`src/rtl/uart_rx.sv`:
```
// UART receiver: oversampled rxd deserializer with parity/stop checking and a one-entry output register.
// Define UART_RX_MAJORITY_EN for 2-of-3 majority sampling around each mid-bit point.
module uart_rx #(
   parameter int unsigned OVERSAMPLE  = 16,
   parameter int unsigned SYNC_STAGES = 2
) (
   input  logic       clock,
   input  logic       reset,
   input  logic       rx_en,
   input  logic [1:0] parity_type,
   input  logic       nstop,
   input  logic       rxd,
   output logic [7:0] data_out,
   output logic       data_valid,
   input  logic       rd_en,
   output logic       parity_error,
   output logic       frame_error,
   output logic       overrun,
   output logic       rx_busy
);

   localparam int unsigned TW = $clog2(OVERSAMPLE);
`ifdef UART_RX_MAJORITY_EN
   localparam logic [TW-1:0] START_TICK = TW'(OVERSAMPLE / 2);
`else
   localparam logic [TW-1:0] START_TICK = TW'(OVERSAMPLE / 2 - 1);
`endif
   localparam logic [TW-1:0] BIT_TICK = TW'(OVERSAMPLE - 1);

   typedef enum logic [2:0] {
      IDLE, START, DATA, PARITY, STOP1, STOP2
   } state_t;

   state_t state, state_next;

   logic [SYNC_STAGES-1:0] sync_q;
   logic                   rxd_s;
   logic                   bit_val;
   logic [TW-1:0]          tick;
   logic [2:0]             bit_cnt;
   logic [7:0]             shreg;
   logic [1:0]             cfg_par;
   logic                   cfg_nstop;
   logic                   par_err_q;
   logic                   ferr_q;
   logic                   tick_clr;
   logic                   shift_en;
   logic                   par_chk;
   logic                   stop_chk;
   logic                   complete;

   always_ff @(posedge clock or negedge reset) begin
      if (!reset) sync_q <= '1;
      else        sync_q <= {sync_q[SYNC_STAGES-2:0], rxd};
   end

   assign rxd_s = sync_q[SYNC_STAGES-1];

`ifdef UART_RX_MAJORITY_EN
   // hist[1] is rxd_s at mid-1, hist[0] at mid, rxd_s itself at mid+1.
   logic [1:0] hist;

   always_ff @(posedge clock or negedge reset) begin
      if (!reset) hist <= '1;
      else        hist <= {hist[0], rxd_s};
   end

   assign bit_val = (hist[1] & hist[0]) | (hist[1] & rxd_s) | (hist[0] & rxd_s);
`else
   assign bit_val = rxd_s;
`endif

   always_ff @(posedge clock or negedge reset) begin
      if (!reset) state <= IDLE;
      else        state <= state_next;
   end

   always_comb begin
      state_next = state;
      tick_clr   = 1'b0;
      shift_en   = 1'b0;
      par_chk    = 1'b0;
      stop_chk   = 1'b0;
      complete   = 1'b0;
      case (state)
         IDLE: begin
            tick_clr = 1'b1;
            if (rx_en && !rxd_s) state_next = START;
         end
         START: begin
            if (tick == START_TICK) begin
               tick_clr   = 1'b1;
               state_next = bit_val ? IDLE : DATA;
            end
         end
         DATA: begin
            if (tick == BIT_TICK) begin
               shift_en = 1'b1;
               if (bit_cnt == 3'd7) state_next = cfg_par[1] ? PARITY : STOP1;
            end
         end
         PARITY: begin
            if (tick == BIT_TICK) begin
               par_chk    = 1'b1;
               state_next = STOP1;
            end
         end
         STOP1: begin
            if (tick == BIT_TICK) begin
               stop_chk = 1'b1;
               if (cfg_nstop) begin
                  state_next = STOP2;
               end else begin
                  complete   = 1'b1;
                  state_next = IDLE;
               end
            end
         end
         STOP2: begin
            if (tick == BIT_TICK) begin
               stop_chk   = 1'b1;
               complete   = 1'b1;
               state_next = IDLE;
            end
         end
         default: state_next = IDLE;
      endcase
   end

   assign rx_busy = (state != IDLE);

   // Tick wraps every OVERSAMPLE cycles once past Start, keeping samples mid-bit.
   always_ff @(posedge clock or negedge reset) begin
      if (!reset)                tick <= '0;
      else if (tick_clr)         tick <= '0;
      else if (tick == BIT_TICK) tick <= '0;
      else                       tick <= tick + 1'b1;
   end

   always_ff @(posedge clock or negedge reset) begin
      if (!reset) begin
         bit_cnt   <= '0;
         shreg     <= '0;
         cfg_par   <= '0;
         cfg_nstop <= 1'b0;
         par_err_q <= 1'b0;
         ferr_q    <= 1'b0;
      end else if (state == IDLE) begin
         bit_cnt   <= '0;
         cfg_par   <= parity_type;
         cfg_nstop <= nstop;
         par_err_q <= 1'b0;
         ferr_q    <= 1'b0;
      end else begin
         if (shift_en) begin
            shreg   <= {bit_val, shreg[7:1]};
            bit_cnt <= bit_cnt + 3'd1;
         end
         if (par_chk)  par_err_q <= bit_val ^ (^shreg) ^ cfg_par[0];
         if (stop_chk) ferr_q    <= ferr_q | ~bit_val;
      end
   end

   // Before a completion overrun implies data_valid, so data_valid & ~rd_en covers every case.
   always_ff @(posedge clock or negedge reset) begin
      if (!reset) begin
         data_out     <= '0;
         data_valid   <= 1'b0;
         parity_error <= 1'b0;
         frame_error  <= 1'b0;
         overrun      <= 1'b0;
      end else if (complete) begin
         data_out     <= shreg;
         parity_error <= par_err_q;
         frame_error  <= ferr_q | ~bit_val;
         data_valid   <= 1'b1;
         overrun      <= data_valid & ~rd_en;
      end else if (rd_en && data_valid) begin
         data_valid <= 1'b0;
         overrun    <= 1'b0;
      end
   end

endmodule

```
`config.mk`:
```
export PLATFORM = asap7
export DESIGN_NAME = uart_rx
export DESIGN_NICKNAME = d
export VERILOG_FILES = /design/src/rtl/uart_rx.sv
export SDC_FILE = /design/constraint.sdc
export NUM_CORES = 1
export LEC_CHECK = 0
export ABC_AREA = 1
export BUFFER_PORTS_ARGS = -buffer_cell BUFx4_ASAP7_75t_R
export CORE_UTILIZATION = 30
export CORNER = WC
export CTS_BUF_LIST = BUFx16f_ASAP7_75t_R
export CTS_CLUSTER_SIZE = 12
export DETAILED_ROUTE_END_ITERATION = 12
export HOLD_SLACK_MARGIN = 3.0
export PLACE_DENSITY = 0.54
export SLEW_MARGIN = 10
export SYNTH_ARGS = -nofsm -noshare
export SYNTH_HDL_FRONTEND = slang
export SYNTH_SLANG_ARGS = --single-unit
```
`constraint.sdc`:
```
# times in ps, capacitances in fF
create_clock -name clock -period 400 [get_ports clock]
set_input_delay 20 -clock clock [delete_from_list [all_inputs] [get_ports clock]]
set_output_delay 20 -clock clock [all_outputs]
set_load 1 [all_outputs]
```
==> results.cfg, run 1 <==
[finish]
fin_util = 0.394
fin_nets = 264
drive_above_1_share = 0.268
n_antenna_cell = 0
syn2layout_area_growth_pct = 27.5

[die]
initial_core_util = 0.309
die-width_um = 11.7
die_h_um = 11.7
row_count = 35
dieArea_um2 = 137
core_um2 = 91.3
io_pins = 21

[power_and_ir_drop]
ir_drop_mv = 2.16
totalPowerFinal_mw = 0.268
p_leak_nw = 407
powerDensity_mw_per_mm2 = 7450

[critical_path]
required_ps = 421
arrival_ps = 410
crit_type = reg -> reg
worst_path_max_delay_cell = DFFASRHQNx1
path_delay_family = simple AND/OR/NAND/NOR gates
reg2reg_from = state[2]
startpoint = state[2]
crit_path_end_kind = flop
worstPathCellList = INVx2 > NOR2x2 > NAND2x2 > NOR2x1 > BUFx3 > AND2x2 > AOI21x1
crit_fanout = 9
worst-path-buf-inv = 2
max_stage_delay_ps = 119
critPathLaunchType = flop

[detailed_routing]
num_vias = 1691
avgViaCountPerCell = 5.17
drt-pass1-iter-count = 3
drc_errors = 0
routed.top_layer = M5
m3_wirelength_um = 188
drtIter0Drc = 27
ant_nets = 0
wire_per_inst_um = 1.31
m4_length_um = 27
wirelength_um = 428
wl_m2_um = 196

[timing]
worstMarginPinSlew_ps = 132
setup_viol = 0
finalCritPeriodShare = 0.973
hold_violations = 0
slew_headroom = 0.587
tns_ps = 0
whs_ps = 5.48
clock.fmax_ghz = 2.57
finClkSkew_ps = 3.25
rsz0062_at_grt = true
layout_setup_ws_ps = 11.0
period_needed_ps = 389
slew_violations = 0

[grt]
grt_util_all_layers = 0.0426
grt_start_max_net_pins = 38
gr-total-overflow = 0
grt_pass1_vias = 1636
grt_pass1_wl_um = 745

[clock_tree]
cts.sinks = 37
cts_max_path_buffers = 2
clock_latency_ps = 55
path_clk_slew_ps = 14
root_buffer = BUFx16f
cts_max_level = 2
cts_tree = done
numCtsBuffers = 5

[placement]
dpl.hpwl_um = 314
numPortBuffers = 20
gp_congestion = 0.525
dpl_worst_slack_ps = -2.55

[synthesis]
synth_top_cell_area_share = 0.497
yosysTopAreaCell = DFFASRHQNx1
synth.area.top_cells = DFFASRHQNx1 (50%), OAI21x1 (7.4%), NAND2x1 (7.1%), XOR2x2 (5.7%), INVx1 (3.7%)
synth_area_per_cell_um2 = 0.153
yosysSeqAreaShare = 0.497
synth_top_flop_cell = DFFASRHQNx1
synthCells = 184
ys_seq_elements = 37
async_flop_share = 1.00
synth.most_common_cell = DFFASRHQNx1
yosysWarnings = 1
synth_cell_types = 27
synth_area_um2 = 28.2
synthTopCellsByCount = DFFASRHQNx1 (37), INVx1 (24), NAND2x1 (23)

[hold_path]
worstHoldStart = rxd
min_path_type = in -> reg

[job]
maxCapViolations = 0

[status]
status = finished clean
[routing by layer]
| metal | vias up | global-route usage |
|---|---|---|
| M1 | 685 | - |
| M2 | 930 | 0.104 |
| M3 | 61 | 0.0740 |
| M4 | 15 | 0.0147 |
| M5 | 0 | 0.0189 |
| M6 | 0 | 0 |
| M7 | - | 0 |
[what timing repair did]
item                                    in CTS  in global routing
hold endpoints to repair                    36                  0
endpoints found under the setup margin       1                  3
cloned                                       0                  0
setup buffers                                1                  0
resized for setup                            0                  2
hold buffers                                 2                  0
[per-stage QoR]
step                      std cells  cell area [um2]
after floorplan                 220             29.8
after global placement          316             34.0
after detailed placement        316             34.0
after CTS                       327             35.9
after global routing            327             36.0
final                           327             36.0
[area by class of cell]
type	instances	area, um2
fillers	460	55.4
flip-flops and latches	37	14.0
multi-input cells	113	12.1
repair buffers	35	3.22
well taps	70	2.04
tie cells	37	1.62
clock buffers	5	1.60
inverters	27	1.24
clock inverters	3	0.131
[power breakdown]
group / switching, mW / internal (mW) / total, mW
logic: 0.0477 / 0.0391 / 0.0871
clock network: 0.0335 / 0.0683 / 0.102
registers: 0.00929 / 0.0697 / 0.0790
[state kept, by name (all words and copies together), names as in the netlist]
register      flops
data_out          8
shreg             8
tick              4
bit_cnt           3
state             3
cfg_par           2
sync_q            2
cfg_nstop         1
data_valid        1
ferr_q            1
frame_error       1
overrun           1
par_err_q         1
parity_error      1
[final timing paths]
check | to | slack [ps] | cells after the start
worst min register to register | sync_q[1] | 68 | 1
min in group asynchronous | data_out[1] | 16 | 2
max in group asynchronous | sync_q[1] | 311 | 2
worst max-delay path | shreg[6] | 11 | 7
worst min-delay path | sync_q[0] | 5 | 2
worst max register to register | shreg[6] | 11 | 7
[cell families (layout without fill, tap and decap cells)]
family	count (synthesis)	in the layout	share of synthesized area
AOI/OAI and AO/OA	36	36	0.140
xor gates and xnor gates	10	10	0.0568
buffers and inverters	33	70	0.0744
DFF	37	37	0.497
other	1	37	0.00155
and+or+nand+nor	67	67	0.230
[worst register-to-register path, stage delays in order (launching register included)]
cell and delay (ps):
DFFASRHQNx1 119, INVx2 29, NOR2x2 30, NAND2x2 40
NOR2x1 34, BUFx3 48, AND2x2 39, AOI21x1 17
[placed cells by master, fill, tap and decap left out, drive strengths merged]
master	Yosys	final
AND2	5	5
AND3	4	4
AND4	1	1
AO21	11	11
AOI21	3	3
AOI211	1	1
BUF	6	40
DFFASRHQN	37	37
INV	27	30
NAND2	26	26
NAND3	3	3
NOR2	14	14
OA21	2	2
OAI21	18	18
OAI22	1	1
OR2	1	1
OR3	12	12
OR4	1	1
TIEHI	1	37
XOR2	10	10
Note: power is estimated with default switching activity, not from simulation.
==> run 2, diff against run 1 <==
--- a/config.mk
+++ b/config.mk
@@ -7,13 +7,13 @@
 export LEC_CHECK = 0
 export ABC_AREA = 1
 export BUFFER_PORTS_ARGS = -buffer_cell BUFx4_ASAP7_75t_R
-export CORE_UTILIZATION = 30
+export CORE_UTILIZATION = 50
 export CORNER = WC
 export CTS_BUF_LIST = BUFx16f_ASAP7_75t_R
 export CTS_CLUSTER_SIZE = 12
 export DETAILED_ROUTE_END_ITERATION = 12
 export HOLD_SLACK_MARGIN = 3.0
-export PLACE_DENSITY = 0.54
+export PLACE_DENSITY = 0.75
 export SLEW_MARGIN = 10
 export SYNTH_ARGS = -nofsm -noshare
 export SYNTH_HDL_FRONTEND = slang
==> constraint.sdc (replaced) <==
# times in ps, capacitances in fF
create_clock -name clock -period 380 [get_ports clock]
set_input_delay 19 -clock clock [delete_from_list [all_inputs] [get_ports clock]]
set_output_delay 19 -clock clock [all_outputs]
set_load 1 [all_outputs]
==> run 2 against run 1 <==
The run now ends with setup timing unresolved. Routed wire length shrank 5.4%. Fmax up 1.6%. Non-clock buffer count grew 7. Setup slack worse by 14 ps. Clock skew down 0.35 ps. Cell area up 0.73%. Flip-flop and latch count is the same. Largest cell class unchanged.
==> results.cfg, run 2 (synthesized netlist as in run 1, its figures left out) <==
[die]
io_pins = 21
core_um2 = 54.3
row_count = 27
die_h_um = 9.51
initial_core_util = 0.519
dieArea_um2 = 90.5
die-width_um = 9.51

[grt]
use_m3 = 0.120
grt_pass1_wl_um = 708
m4_usage = 0.0280
grt_start_max_net_pins = 38
gr-total-overflow = 0
grt_util_all_layers = 0.0620
busiest_layer = M2
gr-usage-m2 = 0.133
grt_pass1_vias = 1676

[critical_path]
required_ps = 404
startpoint = tick[0]
reg2reg_from = tick[0]
crit_type = reg -> reg
max_stage_delay_ps = 104
cp-endpoint = bit_cnt[1]
crit_path_end_kind = flop
r2r_slack_ps = -3
worst_path_max_delay_cell = DFFASRHQNx1
worstPathCellList = NOR2x2 > NAND2x2 > INVx3 > NAND2x2 > BUFx2 > OR3x1 > AOI21x1 > OA21x2
rr_worst_depth = 8
worst_path_most_repeated_cell = NAND2x2
arrival_ps = 407
r2r_end = bit_cnt[1]
critPathLaunchType = flop
crit_fanout = 7

[detailed_routing]
avgViaCountPerCell = 5.47
wirelength_um = 405
drt-pass1-iter-count = 3
m3_wirelength_um = 197
ant_nets = 0
m4_length_um = 42
num_vias = 1740
drtIter0Drc = 30
wl_m2_um = 150
drc_errors = 0
wire_per_inst_um = 1.27

[finish]
syn2layout_area_growth_pct = 28.5
fin_nets = 271
fillers = 298
final_cell_mix = DFFASRHQNx1 (37), TIEHIx1 (37), INVx1 (23)
n_antenna_cell = 0
top_regs = data_out: 8 flops, shreg: 8 flops, tick: 4 flops
drive_above_1_share = 0.307
fin_util = 0.667

[timing]
finClkSkew_ps = 2.91
layout_setup_ws_ps = -2.93
period_needed_ps = 383
slew_violations = 0
worstMarginPinSlew_ps = 133
slew_headroom = 0.585
finalCritPeriodShare = 1.01
hold_violations = 0
setup_viol = 1
rsz0062_at_grt = true
clock.fmax_ghz = 2.61
whs_ps = 3.47

[clock_tree]
path_clk_slew_ps = 15
cts_max_level = 2
cts_tree = done
clock_latency_ps = 55
root_buffer = BUFx16f
cts.sinks = 37
cts_max_path_buffers = 2
numCtsBuffers = 5

[placement]
dpl.hpwl_um = 296
gp_congestion = 0.508
numPortBuffers = 20
dpl_worst_slack_ps = -7.23

[status]
status = finished, violations left
violations = setup timing

[power_and_ir_drop]
p_leak_nw = 422
ir_drop_mv = 2.41
powerDensity_mw_per_mm2 = 7980

[hold_path]
min_path_type = in -> reg

[job]
maxCapViolations = 0
-- run 2: cell count changes in the layout (fill, tap and decap cells not counted) --
cell	before	now
INVx3	1	2
INVx4	0	1
NOR2x1	11	10
INVx1	27	23
BUFx2	13	20
NOR2x2	3	4
INVx2	2	4
BUFx6f	1	0
BUFx10	0	1
-- run 2: power by group --
group	switching, mW	internal (mW)
clock network	0.0382	0.0733
registers	0.00896	0.0733
logic	0.0518	0.0432
total	0.0990	0.190
-- run 2: timing repair --
item / 4_1_cts / 5_1_grt
setup endpoints to repair: 12 / 14
hold endpoints to repair: 36 / 0
setup buffers: 1 / 2
pin swaps: 0 / 1
gates resized for setup: 2 / 2
hold buffers: 2 / 0
-- run 2: metal layers --
metal / up-vias / part of all wire
M7: - / 0
M6: 0 / 0
M5: 0 / 0.035
M4: 19 / 0.10
M3: 73 / 0.49
M2: 949 / 0.37
M1: 699 / -
-- run 2: worst min-delay path by stage --
stage	from	to	slack [ps]	depth (start not counted)
floorplan	reset	sync_q[0]	-24	0
global placement	rxd	sync_q[0]	38	1
detailed placement	rxd	sync_q[0]	38	1
CTS	rxd	sync_q[0]	3	2
global route	rxd	sync_q[0]	4	2
finish	rxd	sync_q[0]	3	2
-- run 2: cell type report --
cell class | instances | area (um2) | area share
repair buffers | 42 | 3.79 | 0.105
inverters | 27 | 1.25 | 0.0346
clock buffers | 5 | 1.60 | 0.0442
clock inverters | 3 | 0.219 | 0.00603
tie cells | 37 | 1.62 | 0.0447
multi-input cells | 113 | 12.2 | 0.335
flip-flops and latches | 37 | 14.0 | 0.387
well taps | 54 | 1.57 | 0.0434
-- run 2: through the flow --
| step | cell area [um2] | std cells | power [mW] | setup TNS (ps) |
|---|---|---|---|---|
| 2_1_floorplan | 29.9 | 220 | 0.158 | -4.77 |
| 3_3_place_gp | 33.9 | 305 | 0.176 | -0.787 |
| 3_5_place_dp | 33.9 | 305 | 0.177 | -12.3 |
| 4_1_cts | 36.0 | 316 | 0.290 | 0 |
| 5_1_grt | 36.2 | 318 | 0.299 | -152 |
| 6_report | 36.2 | 318 | 0.289 | -2.93 |
-- run 2: critical path, delay by kind of cell, from the launching register on --
family                 cells  cell delay [ps]
DFF                        1              104
and+or+nand+nor            4              133
buffers and inverters      2               57
AOI/OAI and AO/OA          2               55
==> run 3, diff against run 2 <==
--- a/config.mk
+++ b/config.mk
@@ -12,8 +12,9 @@
 export CTS_BUF_LIST = BUFx16f_ASAP7_75t_R
 export CTS_CLUSTER_SIZE = 12
 export DETAILED_ROUTE_END_ITERATION = 12
+export GPL_ROUTABILITY_DRIVEN = 1
 export HOLD_SLACK_MARGIN = 3.0
-export PLACE_DENSITY = 0.75
+export PLACE_DENSITY = 0.68
 export SLEW_MARGIN = 10
 export SYNTH_ARGS = -nofsm -noshare
 export SYNTH_HDL_FRONTEND = slang
==> constraint.sdc (replaced) <==
# times in ps, capacitances in fF
create_clock -name clock -period 380 [get_ports clock]
set_input_delay 38 -clock clock [delete_from_list [all_inputs] [get_ports clock]]
set_output_delay 38 -clock clock [all_outputs]
set_load 1 [all_outputs]
==> run 3 against run 2 <==
The run now ends clean. Combinational power fell by 0.8%. Setup slack improved by 3.5 ps. Cell count fell by 0.31%. Core utilization fell by 0.11 points. Critical path type unchanged. Hold slack improved by 7.5 ps.
==> results.cfg, run 3 (synthesized netlist as in run 1, its figures left out) <==
[critical_path]
max_stage_delay_ps = 104
reg2reg_from = tick[1]
worst_path_max_delay_cell = DFFASRHQNx1
worstPathCellList = NOR2x2 > NAND2x2 > INVx3 > NAND2x2 > OR4x1 > BUFx10 > OAI21x1
arrival_ps = 399
crit_type = reg -> reg
crit_fanout = 23
startpoint = tick[1]
critPathLaunchType = flop
worst_path_most_repeated_cell = NAND2x2
worst-path-buf-inv = 2
crit_path_end_kind = flop
path_delay_family = simple AND/OR/NAND/NOR gates
required_ps = 399

[placement]
postPlaceCellArea_um2 = 33.9
dpl.hpwl_um = 318
gp_congestion = 0.510
numPortBuffers = 20
dpl_worst_slack_ps = -11.5
place_inst = 306

[clock_tree]
path_clk_slew_ps = 14
clock_latency_ps = 54
numCtsBuffers = 5
cts_max_level = 2
cts_tree = done
cts_max_path_buffers = 2
root_buffer = BUFx16f
cts.sinks = 37

[timing]
tns_ps = 0
finClkSkew_ps = 2.82
rsz0062_at_grt = true
worstMarginPinSlew_ps = 135
period_needed_ps = 379
whs_ps = 11.0
layout_setup_ws_ps = 0.584
slew_violations = 0
clock.fmax_ghz = 2.64
hold_violations = 0
setup_viol = 0
slew_headroom = 0.578
finalCritPeriodShare = 0.998

[power_and_ir_drop]
powerDensity_mw_per_mm2 = 7850
ir_drop_mv = 3.07
p_leak_nw = 423
totalPowerFinal_mw = 0.284

[hold_path]
min_path_type = in -> async

[detailed_routing]
ant_nets = 0
drt-pass1-iter-count = 3
drtIter0Drc = 50
wirelength_um = 428
num_vias = 1743
wire_per_inst_um = 1.35
avgViaCountPerCell = 5.50
drc_errors = 0

[die]
initial_core_util = 0.519
dieArea_um2 = 90.5
die_h_um = 9.51
core_um2 = 54.3
io_pins = 21
die-width_um = 9.51
row_count = 27

[grt]
grt_pass1_vias = 1680
grt_util_all_layers = 0.0634
gr-total-overflow = 0
grt_start_max_net_pins = 38
grt_pass1_wl_um = 718

[finish]
instances_no_fill = 317
fin_util = 0.666
fin_area_um2 = 36.2
drive_above_1_share = 0.300
top_regs = data_out: 8 flops, shreg: 8 flops, tick: 4 flops
syn2layout_area_growth_pct = 28.3
fin_nets = 271
final_cell_mix = DFFASRHQNx1 (37), TIEHIx1 (37), INVx1 (24)
n_antenna_cell = 0

[status]
status = finished clean

[job]
maxCapViolations = 0
==> run 3: cell count changes in the layout (fill, tap and decap cells not counted) <==
cell and change:
BUFx4f +1, BUFx2 -2, BUFx3 +1, INVx1 +1
INVx4 -1, INVx3 -1
==> run 3: worst paths after layout <==
| check | to | slack, ps | cells after the start |
|---|---|---|---|
| setup / recovery | data_out[3] | 0.6 | 7 |
| hold / removal | data_out[7] | 11 | 1 |
| setup reg to reg | data_out[3] | 0.6 | 7 |
| hold reg to reg | sync_q[1] | 70 | 1 |
| max in group asynchronous | sync_q[0] | 299 | 1 |
| min in group clock | sync_q[0] | 24 | 2 |
==> run 3: where the power goes <==
part,leakage (nW),internal (mW),switching (mW)
combinational,315,0.0437,0.0506
clock,36.4,0.0716,0.0340
sequential,71.2,0.0734,0.0105
total,423,0.189,0.0951
==> run 3: layout make-up <==
| type | instances | area (um2) |
|---|---|---|
| Clock buffer | 5 | 1.60 |
| Fill cell | 305 | 18.1 |
| Inverter | 27 | 1.25 |
| Multi-Input combinational cell | 113 | 12.2 |
| Timing Repair Buffer | 42 | 3.85 |
| Clock inverter | 2 | 0.102 |
| Tap cell | 54 | 1.57 |
| Tie cell | 37 | 1.62 |
| Sequential cell | 37 | 14.0 |
==> run 3: layer usage <==
metal,track usage,part of all wire,wire [um]
M5,0.0216,0.033,14
M6,0,0,0
M2,0.135,0.40,170
M4,0.0239,0.058,25
M7,0,0,0
M3,0.129,0.51,217
==> run 3: timing repair <==
action	in CTS	in global routing
setup buffers	0	3
pin swaps	2	0
hold buffers	1	0
setup endpoints to repair	8	16
resized for setup	2	4
hold endpoints to repair	1	0
